<file path="config.mk">
export PLATFORM = asap7
export DESIGN_NAME = psram_cmd_seq
export DESIGN_NICKNAME = d
export VERILOG_FILES = /design/src/rtl/psram_cmd_seq.sv
export SDC_FILE = /design/constraint.sdc
export NUM_CORES = 1
export LEC_CHECK = 0
export ABC_AREA = 1
export BUFFER_PORTS_ARGS = -buffer_cell BUFx4_ASAP7_75t_R
export CORE_AREA = 1 1 12.1 12.3
export CORNER = BC
export DETAILED_ROUTE_END_ITERATION = 16
export DIE_AREA = 0 0 13.1 13.3
export GPL_TIMING_DRIVEN = 1
export PLACE_DENSITY = 0.85
export SYNTH_ARGS = -nofsm -noshare
export SYNTH_HDL_FRONTEND = slang
export SYNTH_SLANG_ARGS = --single-unit
</file>
<file path="constraint.sdc">
# times in ps, capacitances in fF
create_clock -name ram_clk -period 659 [get_ports ram_clk]
set_input_delay 164.75 -clock ram_clk [delete_from_list [all_inputs] [get_ports ram_clk]]
set_output_delay 164.75 -clock ram_clk [all_outputs]
set_load 1 [all_outputs]
</file>
<file path="src/rtl/psram_cmd_seq.sv">
// PSRAM burst sequencer: CE#/clock-gate/cmd/addr/latency/data/recovery toward the DDR PHY.
// Optional `PSRAM_WR_MASK_EN adds a per-beat wr_mask input driving the DM lanes.
module psram_cmd_seq #(
    parameter int BIT_WIDTH = 16,
    parameter int LAT_RD    = 6,
    parameter int LAT_WR    = 6,
    parameter int RD_PIPE   = 2,
    parameter int T_CPH     = 2
) (
    input  logic                   ram_clk,
    input  logic                   ram_rst,
    input  logic                   cmd_valid,
    output logic                   cmd_ready,
    input  logic                   cmd_we,
    input  logic [31:0]            cmd_addr,
    input  logic [7:0]             cmd_len,
    input  logic [2*BIT_WIDTH-1:0] wr_data,
`ifdef PSRAM_WR_MASK_EN
    input  logic [3:0]             wr_mask,
`endif
    input  logic                   wr_valid,
    output logic                   wr_ready,
    output logic [2*BIT_WIDTH-1:0] rd_data,
    output logic                   rd_valid,
    output logic                   wr_underrun,
    output logic                   busy,
    output logic                   psram_ce,
    output logic                   psram_clk,
    output logic                   dq_en,
    output logic [BIT_WIDTH-1:0]   dq_out_hi,
    output logic [BIT_WIDTH-1:0]   dq_out_lo,
    output logic                   dm_en,
    output logic [1:0]             dm_out_hi,
    output logic [1:0]             dm_out_lo,
    input  logic [BIT_WIDTH-1:0]   dq_in_hi,
    input  logic [BIT_WIDTH-1:0]   dq_in_lo
);

    typedef enum logic [2:0] {IDLE, CMD, ADDR, LAT, DATA, DRAIN, RCV} state_t;

    localparam logic [7:0] CPH_LAST = 8'(T_CPH - 1);

    state_t             state, state_nx;
    logic               we_q;
    logic [31:0]        addr_q;
    logic [7:0]         len_q;
    logic [7:0]         cnt;
    logic [7:0]         lat_last;
    logic [7:0]         cmd_byte;
    logic               strobe;
    logic [RD_PIPE-1:0] pipe;
    logic [RD_PIPE:0]   pipe_nx;

    assign lat_last = we_q ? 8'(LAT_WR - 1) : 8'(LAT_RD - 1);
    assign cmd_byte = we_q ? 8'h20 : 8'hA0;
    assign strobe   = (state == DATA) && !we_q;
    assign pipe_nx  = {pipe, strobe};
    assign rd_valid = pipe[RD_PIPE-1];

    always_ff @(posedge ram_clk) begin
        if (ram_rst) begin
            state   <= IDLE;
            cnt     <= '0;
            pipe    <= '0;
            rd_data <= '0;
            we_q    <= 1'b0;
            addr_q  <= '0;
            len_q   <= '0;
        end else begin
            state <= state_nx;
            // one counter serves latency, beats and recovery; restarts on every phase change
            cnt   <= (state_nx != state) ? 8'd0 : cnt + 8'd1;
            pipe  <= pipe_nx[RD_PIPE-1:0];
            if (pipe_nx[RD_PIPE-1])
                rd_data <= {dq_in_hi, dq_in_lo};
            if (cmd_valid && cmd_ready) begin
                we_q   <= cmd_we;
                addr_q <= cmd_addr;
                len_q  <= cmd_len;
            end
        end
    end

    always_comb begin
        state_nx    = state;
        cmd_ready   = 1'b0;
        busy        = 1'b0;
        wr_ready    = 1'b0;
        wr_underrun = 1'b0;
        psram_ce    = 1'b1;
        psram_clk   = 1'b0;
        dq_en       = 1'b0;
        dm_en       = 1'b0;
        dq_out_hi   = '0;
        dq_out_lo   = '0;
        dm_out_hi   = 2'b00;
        dm_out_lo   = 2'b00;
        if (!ram_rst) begin
            busy = (state != IDLE);
            unique case (state)
                IDLE: begin
                    cmd_ready = 1'b1;
                    if (cmd_valid) state_nx = CMD;
                end
                CMD: begin
                    psram_ce  = 1'b0;
                    psram_clk = 1'b1;
                    dq_en     = 1'b1;
                    dq_out_hi = {(BIT_WIDTH/8){cmd_byte}};
                    dq_out_lo = {(BIT_WIDTH/8){cmd_byte}};
                    state_nx  = ADDR;
                end
                ADDR: begin
                    psram_ce  = 1'b0;
                    psram_clk = 1'b1;
                    dq_en     = 1'b1;
                    dq_out_hi = BIT_WIDTH'(addr_q[31:16]);
                    dq_out_lo = BIT_WIDTH'(addr_q[15:0]);
                    state_nx  = LAT;
                end
                LAT: begin
                    psram_ce  = 1'b0;
                    psram_clk = 1'b1;
                    if (cnt == lat_last) state_nx = DATA;
                end
                DATA: begin
                    psram_ce  = 1'b0;
                    psram_clk = 1'b1;
                    if (we_q) begin
                        dq_en    = 1'b1;
                        dm_en    = 1'b1;
                        wr_ready = 1'b1;
                        // a missing beat is sent fully masked so the burst never stalls
                        if (wr_valid) begin
                            {dq_out_hi, dq_out_lo} = wr_data;
`ifdef PSRAM_WR_MASK_EN
                            {dm_out_hi, dm_out_lo} = wr_mask;
`endif
                        end else begin
                            {dm_out_hi, dm_out_lo} = 4'hF;
                            wr_underrun            = 1'b1;
                        end
                    end
                    if (cnt == len_q) state_nx = we_q ? RCV : DRAIN;
                end
                DRAIN: begin
                    if (pipe == '0) state_nx = RCV;
                end
                RCV: begin
                    if (cnt == CPH_LAST) state_nx = IDLE;
                end
                default: state_nx = IDLE;
            endcase
        end
    end

endmodule
</file>
==> run_results.csv, run 1 <==
group,metric,value,unit
run_status,status,"finished clean",
yosys,ys_seq_elements,86,
clock_network,post_cts_resized,0,
finish,syn2layout_area_growth,30.4,%
clock_network,ctsHtreeMaxLevel,3,
power,switching_power,128,uW
routing,drt-m2-wl,500,um
yosys,syn-instance-count,512,
routing,wl_m4,224,um
critical_path,required,494,ps
floorplanning,dieHeight,13.3,um
routing,wl,1.46,mm
clock_network,cts_root_buf,"BUFx4",
clock_network,cts_tree,"done",
floorplanning,core-area,123,um^2
critical_path,critPathArrivalTime,374,ps
grt,overflow,0,
clock_network,hold_buffers,0,
floorplanning,start_util,0.536,
sta,tightest_slew,211,ps
clock_network,path_clk_slew,20,ps
grt,track_usage,0.102,
routing,num_vias,5108,
routing,dr_wl_m3,649,um
critical_path,cp-start-kind,"input pin",
sta,hold_violations,0,
clock_network,clock_latency,49,ps
clock_network,cts_setup_buffers,0,
yosys,post_synth_num_cell_types,32,
finish,finalNetCount,771,
critical_path,critPathLaunch,"ram_rst",
clock_network,cts_num_sinks,86,
routing,drtIter0Drc,210,
floorplanning,pin_count,186,
power,ir_drop,3.73,mV
routing,drt-pass1-iter-count,4,
power,pwr-share-comb,0.215,
finish,final_core_util,0.699,
finish,fillers,620,
floorplanning,row_count,41,
floorplanning,die_width,13.1,um
sta,finalMaxSlewViolations,0,
critical_path,worstSetupEndpointType,"primary output",
grt,grt_max_degree,67,
routing,ant_nets,0,
power,p_per_area,5590,mW/mm^2
yosys,syn_nets,621,
worst_hold_path,hp-start,"addr_q[21]",
routing,drc,0,
yosys,syn-cell-area,65.7,um^2
routing,drt-vias-per-instance,6.83,
power,internal-power,350,uW
finish,layout-drive-gt1-share,0.425,
finish,multiInputGateArea,32.8,um^2
finish,seqCellArea,25.1,um^2
yosys,ys_seq_area_frac,0.382,
yosys,yosysWarnings,1,
job,maxCapViolCount,0,
sta,post-route-period-util,0.818,
critical_path,criticalPathCategory,"in2out",
power,p_leak,55.7,nW
finish,diodes,0,
clock_network,numCtsBuffers,9,
sta,fmax,1860,MHz
power,pwr-share-seq,0.457,
clock_network,cts_buffer_depth,2,
routing,wl_per_cell,1.95,um
sta,setup-violations-final,0,
critical_path,r2r-start,"pipe[0]",
sta,tns,0,ps
grt,grt_pass1_vias,4986,
power,swShare,0.267,
yosys,syn_avg_cell_area,0.128,um^2
power,power,478,uW
sta,fin_skew,3.23,ps
critical_path,crit_fanout,38,
floorplanning,dieArea,174,um^2
placement,hpwl,1.13,mm
routing,top_layer_used,"M5",
sta,finalCriticalPeriod,539,ps
sta,rsz0062_at_grt,"no",
placement,io_buffers,185,
grt,grt_pass1_wl,2.30,mm
power,p_clk_frac,0.328,
sta,maxSlewHeadroom,0.341,
worst_hold_path,hp-class,"reg2reg",
placement,place_congestion,0.567,
## synthesized netlist by cell type
| cell | instances | area [um^2] |
|---|---|---|
| OR5x1 | 2 | 0.233 |
| AO32x1 | 63 | 7.35 |
| AND2x2 | 12 | 1.05 |
| BUFx3 | 1 | 0.0875 |
| NAND3x2 | 1 | 0.292 |
| XOR2x2 | 11 | 1.76 |
| BUFx4f | 1 | 0.117 |
| AOI211x1 | 1 | 0.175 |
| OAI21x1 | 7 | 0.816 |
| NOR2x2 | 6 | 0.875 |
| NAND2x1 | 50 | 4.37 |
| BUFx2 | 41 | 2.99 |
| NOR3x2 | 1 | 0.292 |
| XNOR2x2 | 7 | 1.12 |
| DFFHQNx1 | 86 | 25.1 |
| OA211x2 | 32 | 3.73 |
| INVx4 | 2 | 0.175 |
| BUFx6f | 6 | 0.875 |
| AO221x1 | 2 | 0.292 |
| XNOR2x1 | 3 | 0.525 |
| NOR2x1 | 47 | 4.11 |
| AND3x1 | 14 | 1.22 |
| NAND3x1 | 5 | 0.802 |
| NOR3x1 | 9 | 1.44 |
| INVx1 | 76 | 3.32 |
| OA21x2 | 1 | 0.102 |
| AO21x1 | 16 | 1.40 |
| INVx5 | 1 | 0.102 |
| NAND2x2 | 1 | 0.146 |
| AOI21x1 | 3 | 0.350 |
| INVx3 | 2 | 0.146 |
| AND2x4 | 2 | 0.292 |
## worst max-delay path, cell delays in order
cell and delay, ps:
BUFx4 39, INVx1 85, AND3x1 33, AO21x1 16
BUFx4 19
## stage by stage
step,cells,setup WS [ps],hold slack (ps),instance area [um^2]
after detailed placement,733,122,42.8,83.1
final,748,120,43.0,85.6
after global placement,733,127,42.4,83.1
after CTS,748,121,43.1,85.6
after floorplan,512,218,41.6,65.7
after global routing,748,112,44.6,85.6
## final timing paths
check	endpoint	cells after the start	slack [ps]
setup / recovery	dq_out_lo[15]	5	120
hold / removal	addr_q[21]	2	43
setup reg to reg	cnt[5]	8	376
hold reg to reg	addr_q[21]	2	43
## logic make-up after synthesis
kind of cell / count (synthesis) / share of synthesized area
xor+xnor: 21 / 0.0520
buf+inv: 130 / 0.119
compound gates: 125 / 0.217
flops: 86 / 0.382
simple gates: 150 / 0.231
## placed cells by master, fill, tap and decap left out, types with 2 or more instances in the layout
master / Yosys / layout
AND2x2: 12 / 12
AND2x4: 2 / 2
AND3x1: 14 / 14
AO21x1: 16 / 16
AO221x1: 2 / 2
AO32x1: 63 / 63
AOI21x1: 3 / 3
BUFx24: 0 / 2
BUFx3: 1 / 3
BUFx4: 0 / 194
DFFHQNx1: 86 / 85
INVx1: 76 / 76
INVx3: 2 / 3
INVx4: 2 / 2
NAND2x1: 50 / 50
NAND3x1: 5 / 5
NOR2x1: 47 / 47
NOR2x2: 6 / 6
NOR3x1: 9 / 9
OA211x2: 32 / 32
OAI21x1: 7 / 7
OR5x1: 2 / 2
XNOR2x1: 3 / 3
XNOR2x2: 7 / 7
XOR2x2: 11 / 11
## layer usage
layer	vias to the layer above	global-route usage
M2	2584	0.216
M7	-	0
M6	0	0
M5	0	0.0462
M4	90	0.0635
M1	2027	-
M3	407	0.184
## final cells by class
| type | instances | area share |
|---|---|---|
| multi-input combinational | 296 | 0.383 |
| sequential | 86 | 0.293 |
| timing repair buffer | 188 | 0.224 |
| inverter | 81 | 0.0438 |
| tap | 82 | 0.0279 |
| clock buffer | 13 | 0.0245 |
| clock inverter | 2 | 0.00460 |
## registers in the layout (all words and copies together), names as in the netlist
register,cells
cnt,8
rd_data,32
pipe,2
len_q,8
we_q,1
state,3
addr_q,32
## power groups by stage
stage	clock network [mW]	logic (mW)	registers, mW
3_5_place_dp	0	0.102	0.227
4_1_cts	0.158	0.102	0.219
6_report	0.157	0.103	0.219
5_1_grt	0.164	0.107	0.219
2_1_floorplan	0	0.0732	0.224
3_3_place_gp	0	0.101	0.226
Power figures use the tool's default switching activity.
==> run 2: changes to the inputs <==
Settings changed: ABC_AREA 1 to 0, CORE_AREA 1 1 12.1 12.3 to 1 1 12 12.2, DIE_AREA 0 0 13.1 13.3 to 0 0 13 13.2, PLACE_DENSITY 0.85 to 0.8.
Clock period 659 ps to 554 ps, I/O delays scaled along.
==> run 2 against run 1 <==
Against the previous run:
- worst setup slack improved by 4.7 ps
- via count decreased by 7.4%
- sequential share of layout area is 2.5 points higher
- sequential cell count is the same
- global-route usage shrank 0.38 points
- total power increased by 15%
- worst hold slack about the same
- non-clock buffer count is 1 lower
- critical endpoint is now dq_out_lo[5]
- critical path depth increased by 1
- cell count fell by 7.0%
- largest cell class unchanged
==> run_results.csv, run 2 <==
group,metric,value,unit
run_status,status,"finished clean",
job,maxCapViolCount,0,
critical_path,r2r-end,"cnt[5]",
yosys,post_synth_num_cell_types,29,
routing,drt-pass1-iter-count,4,
power,p_clk_frac,0.321,
critical_path,reg2reg_depth,5,
yosys,synth_most_common_cell,"DFFHQNx1",
clock_network,cts_num_sinks,86,
grt,track_usage,0.0986,
placement,dp.cells,680,
placement,hpwl,1.09,mm
clock_network,clock_latency,48,ps
floorplanning,pin_count,186,
sta,setup-violations-final,0,
yosys,synth_top_cell_by_area,"DFFHQNx1",
power,ir_drop,3.66,mV
sta,tightest_slew,206,ps
finish,final_core_util,0.650,
routing,dr_wl_m3,556,um
critical_path,criticalPathCategory,"reg2out",
critical_path,r2r_setup_slack,289,ps
clock_network,post_cts_resized,0,
critical_path,required,416,ps
critical_path,path_cells,"INVx1 > AND4x1 > AND2x2 > AO221x1 > AND2x2 > BUFx4",
critical_path,cp_common_cell,"AND2x2",
floorplanning,row_count,41,
floorplanning,die_width,13,um
sta,fmax,2330,MHz
yosys,syn_avg_cell_area,0.129,um^2
sta,fin_skew,3.55,ps
worst_hold_path,holdPathEnd,"addr_q[14]",
power,swShare,0.253,
sta,rsz0062_at_grt,"no",
clock_network,path_clk_slew,20,ps
routing,drt-vias-per-instance,6.79,
routing,drc,0,
clock_network,cts_root_buf,"BUFx4",
floorplanning,core-area,121,um^2
clock_network,cts_tree,"done",
power,pwr-share-comb,0.204,
critical_path,cp.buffers_inverters,2,
finish,layout-drive-gt1-share,0.464,
finish,syn2layout_area_growth,35.1,%
grt,grt_pass1_wl,2.22,mm
yosys,ys_seq_area_frac,0.430,
critical_path,worstSetupEndpointType,"primary output",
grt,overflow,0,
clock_network,ctsHtreeMaxLevel,3,
clock_network,cts_buffer_depth,2,
routing,wl_per_cell,2.01,um
placement,place_congestion,0.571,
routing,drtIter0Drc,125,
sta,tns,0,ps
finish,diodes,0,
sta,hold_violations,0,
yosys,synthTopCellsByArea,"DFFHQNx1 43%, AO22x1 8.1%, OA211x2 8.0%",
finish,layout_common_cells,"194 x BUFx4, 85 x INVx1, 85 x DFFHQNx1",
critical_path,critPathArrivalTime,291,ps
critical_path,cp-start-kind,"flip-flop",
sta,post-route-period-util,0.775,
power,p_per_area,6950,mW/mm^2
routing,drt-m2-wl,511,um
clock_network,cts_setup_buffers,0,
finish,final_common_cell,"BUFx4",
routing,wl_m4,269,um
floorplanning,dieArea,172,um^2
power,internal-power,410,uW
sta,finalMaxSlewViolations,0,
placement,io_buffers,185,
yosys,synthArstFlopShare,0,
yosys,synth_top_area_share,0.430,
clock_network,hold_buffers,0,
sta,maxSlewHeadroom,0.355,
yosys,ys_seq_elements,86,
power,p_leak,51.1,nW
finish,reg.largest.list,"addr_q (32), rd_data (32)",
power,switching_power,139,uW
floorplanning,dieHeight,13.2,um
power,pwr-share-seq,0.476,
finish,fin_cells,696,
critical_path,crit_fanout,25,
critical_path,crit_slowest_cell,"DFFHQNx1",
worst_hold_path,whs_path_depth,2,
routing,wl,1.40,mm
worst_hold_path,hp-class,"reg2reg",
finish,finalNetCount,718,
yosys,syn-instance-count,451,
worst_hold_path,hp-start,"addr_q[14]",
yosys,synth.top_cells.by_count,"86 x DFFHQNx1, 85 x INVx1, 40 x OA211x2",
critical_path,slowest_delay,60,ps
sta,finalCriticalPeriod,429,ps
grt,grt_pass1_vias,4553,
routing,ant_nets,0,
critical_path,crit_family,"simple AND/OR/NAND/NOR gates",
grt,grt_max_degree,67,
yosys,ys.flop_type,"DFFHQNx1",
yosys,syn_nets,560,
critical_path,r2r-start,"pipe[0]",
routing,num_vias,4729,
floorplanning,start_util,0.481,
yosys,syn-cell-area,58.4,um^2
yosys,yosysWarnings,1,
clock_network,numCtsBuffers,9,
==> run 2: tightest hold or removal path: cells and delay by family, from the launching register on <==
| family | cells | cell delay (ps) |
|---|---|---|
| buffers and inverters | 1 | 6 |
| flip-flops | 1 | 36 |
| AO/OA/AOI/OAI | 1 | 14 |
==> run 2: area by class of cell <==
class	count	area [um^2]
clock buffers	13	1.90
repair buffers	187	19.1
clock inverters	3	0.248
well taps	82	2.39
fillers	610	42.5
multi-input cells	239	26.4
inverters	86	3.78
flip-flops and latches	86	25.1
==> run 2: power by group through the flow <==
stage	combinational (mW)	clock (mW)	sequential, mW
floorplan	0.0761	0	0.267
global placement	0.110	0	0.270
detailed placement	0.111	0	0.270
CTS	0.111	0.177	0.261
global route	0.117	0.184	0.262
finish	0.112	0.176	0.261
==> run 2: cell families (layout without fill, tap and decap cells) <==
| logic type | count (synthesis) | in the layout | synth area share |
|---|---|---|---|
| XOR/XNOR | 13 | 13 | 0.0357 |
| buffers and inverters | 126 | 289 | 0.118 |
| AND/OR/NAND/NOR | 95 | 95 | 0.146 |
| AO/OA/AOI/OAI | 131 | 131 | 0.270 |
| flip-flops | 86 | 86 | 0.430 |
==> run 2: metal layers <==
metal | part of all wire | GRT usage
M6 | 0 | 0
M7 | 0 | 0
M5 | 0.045 | 0.0354
M4 | 0.19 | 0.0686
M3 | 0.40 | 0.162
M2 | 0.37 | 0.229
==> run 2: stage by stage <==
step / total power, mW / setup WS, ps / hold WS [ps] / instance area [um^2]
finish: 0.548 / 125 / 43.0 / 78.8
global route: 0.562 / 113 / 45.2 / 78.8
CTS: 0.550 / 126 / 43.2 / 78.8
detailed placement: 0.381 / 144 / 42.7 / 76.7
global placement: 0.380 / 147 / 42.7 / 76.7
floorplan: 0.343 / 159 / 41.6 / 58.4
==> run 2: worst max path at each step <==
stage | startpoint | endpoint | slack (ps) | depth (start not counted)
after floorplan | ram_rst | dq_out_hi[13] | 159 | 6
after global placement | ram_rst | dq_out_hi[6] | 147 | 5
after detailed placement | ram_rst | dq_out_lo[12] | 144 | 5
after CTS | state[2] | dq_out_lo[13] | 126 | 6
after global routing | state[2] | dq_out_lo[5] | 113 | 6
final | state[2] | dq_out_lo[5] | 125 | 6
==> run 3: changes to the inputs <==
Settings changed: CORE_AREA 1 1 12 12.2 to 1 1 12.5 12.7, DIE_AREA 0 0 13 13.2 to 0 0 13.5 13.7, PLACE_DENSITY 0.8 to 0.77.
Clock period 554 ps to 370 ps, I/O delays scaled along.
==> run 3 against run 2 <==
Against the previous run:
- routed wire length down 6.6%
- die area up 7.8%
- largest cell class unchanged
- largest power group unchanged
- global-route usage down 1.3 points
- worst setup slack worse by 110 ps
- first-iteration DRC count up 59%
- register-to-register slack worse by 160 ps
- clock power up 53%
- combinational power up 53%
- via count down 1.4%
- sequential power up 49%
- design area up 0.80%
==> run_results.csv, run 3 (synthesis results as in run 2) <==
group,metric,value,unit
routing,wl,1.31,mm
routing,ant_nets,0,
sta,worst_slack,14.8,ps
critical_path,worstSetupEndpointType,"primary output",
placement,place_congestion,0.585,
sta,fin_skew,3.08,ps
clock_network,ctsHtreeMaxLevel,3,
power,switching_power,199,uW
placement,io_buffers,185,
power,internal-power,630,uW
clock_network,numCtsBuffers,9,
routing,num_vias,4665,
finish,finalNetCount,722,
critical_path,critPathArrivalTime,263,ps
floorplanning,dieArea,185,um^2
clock_network,cts_buffer_depth,2,
clock_network,clock_latency,47,ps
sta,tns,0,ps
clock_network,cts_num_sinks,86,
floorplanning,dieHeight,13.7,um
sta,finalMaxSlewViolations,0,
clock_network,cts_root_buf,"BUFx4",
clock_network,post_cts_resized,0,
placement,hpwl,1.02,mm
critical_path,criticalPathCategory,"reg2out",
worst_hold_path,hp-class,"reg2reg",
power,p_per_area,10400,mW/mm^2
job,maxCapViolCount,0,
floorplanning,core-area,133,um^2
grt,grt_pass1_vias,4434,
routing,drtIter0Drc,199,
finish,diodes,0,
finish,stdcell_area,79.5,um^2
sta,setup-violations-final,0,
power,swShare,0.240,
critical_path,crit_fanout,25,
finish,final_common_cell,"BUFx4",
routing,drc,0,
critical_path,r2r_setup_slack,128,ps
finish,reg.largest.list,"addr_q (32), rd_data (32)",
sta,post-route-period-util,0.960,
sta,hold_violations,0,
grt,track_usage,0.0859,
routing,wl_per_cell,1.86,um
power,p_clk_frac,0.325,
grt,grt_pass1_wl,2.06,mm
clock_network,cts_tree,"done",
floorplanning,die_width,13.5,um
finish,fillers,697,
critical_path,cp-start-kind,"flip-flop",
sta,rsz0062_at_grt,"no",
critical_path,required,278,ps
routing,drt-vias-per-instance,6.63,
sta,fmax,2820,MHz
grt,overflow,0,
sta,finalCriticalPeriod,355,ps
power,ir_drop,3.48,mV
grt,grt_max_degree,84,
run_status,status,"finished clean",
floorplanning,pin_count,186,
finish,layout_common_cells,"194 x BUFx4, 85 x INVx1, 85 x DFFHQNx1",
clock_network,cts_setup_buffers,0,
clock_network,path_clk_slew,19,ps
sta,maxSlewHeadroom,0.554,
placement,pre_cts_ws,57.2,ps
power,p_leak,51.7,nW
floorplanning,row_count,43,
finish,layout-drive-gt1-share,0.468,
routing,drt-pass1-iter-count,4,
finish,syn2layout_area_growth,36.2,%
sta,tightest_slew,143,ps
floorplanning,start_util,0.439,
power,pwr-share-comb,0.206,
placement,place_area,77.2,um^2
power,pwr-share-seq,0.469,
clock_network,hold_buffers,0,
run 3: cell types whose count changed in the layout (fill, tap and decap cells not counted):
cell,before,now
BUFx3,2,5
BUFx4f,0,3
BUFx6f,0,1
INVx3,2,0
INVx5,1,0
run 3: path summary, 6_finish.rpt:
| kind | start | to | cells past startpoint |
|---|---|---|---|
| worst min-delay path | addr_q[8] | addr_q[8] | 2 |
| worst min register to register | addr_q[8] | addr_q[8] | 2 |
| worst max register to register | state[1] | cnt[3] | 8 |
| worst max-delay path | state[2] | dq_out_hi[15] | 6 |
run 3: power groups by stage:
stage	clock [mW]	combinational (mW)	sequential, mW
floorplan	0	0.114	0.399
global placement	0	0.169	0.402
detailed placement	0	0.171	0.402
CTS	0.272	0.171	0.389
global route	0.282	0.179	0.389
finish	0.269	0.171	0.389
run 3: critical path, stage by stage (launching register included):
cell and delay, ps:
DFFHQNx1 60, INVx1 26, AND4x1 28, AND2x2 37, AO222x2 27, AND2x2 14, BUFx4 17
run 3: area by class of cell:
| class | count | area, um^2 | share of cell area |
|---|---|---|---|
| multi-input cells | 239 | 26.4 | 0.332 |
| flip-flops and latches | 86 | 25.1 | 0.316 |
| repair buffers | 191 | 19.5 | 0.245 |
| inverters | 86 | 3.78 | 0.0475 |
| well taps | 86 | 2.51 | 0.0316 |
| clock buffers | 16 | 2.25 | 0.0283 |
run 3: per-stage QoR:
step / hold slack [ps] / instances / utilization / power [mW]
after floorplan: 41.6 / 451 / - / 0.513
after global placement: 42.6 / 688 / 0.581 / 0.572
after detailed placement: 42.7 / 688 / 0.581 / 0.573
after CTS: 43.3 / 704 / 0.598 / 0.832
after global routing: 44.3 / 704 / 0.598 / 0.850
final: 43.1 / 704 / 0.598 / 0.829
run 3: metal layers:
| layer | up-vias | wire length, um | GRT usage | share of wire |
|---|---|---|---|---|
| M2 | 2359 | 494 | 0.195 | 0.38 |
| M5 | 0 | 84 | 0.0428 | 0.064 |
| M4 | 92 | 197 | 0.0512 | 0.15 |
| M7 | - | 0 | 0 | 0 |
| M6 | 0 | 0 | 0 | 0 |
| M3 | 335 | 532 | 0.141 | 0.41 |
| M1 | 1879 | - | - | - |
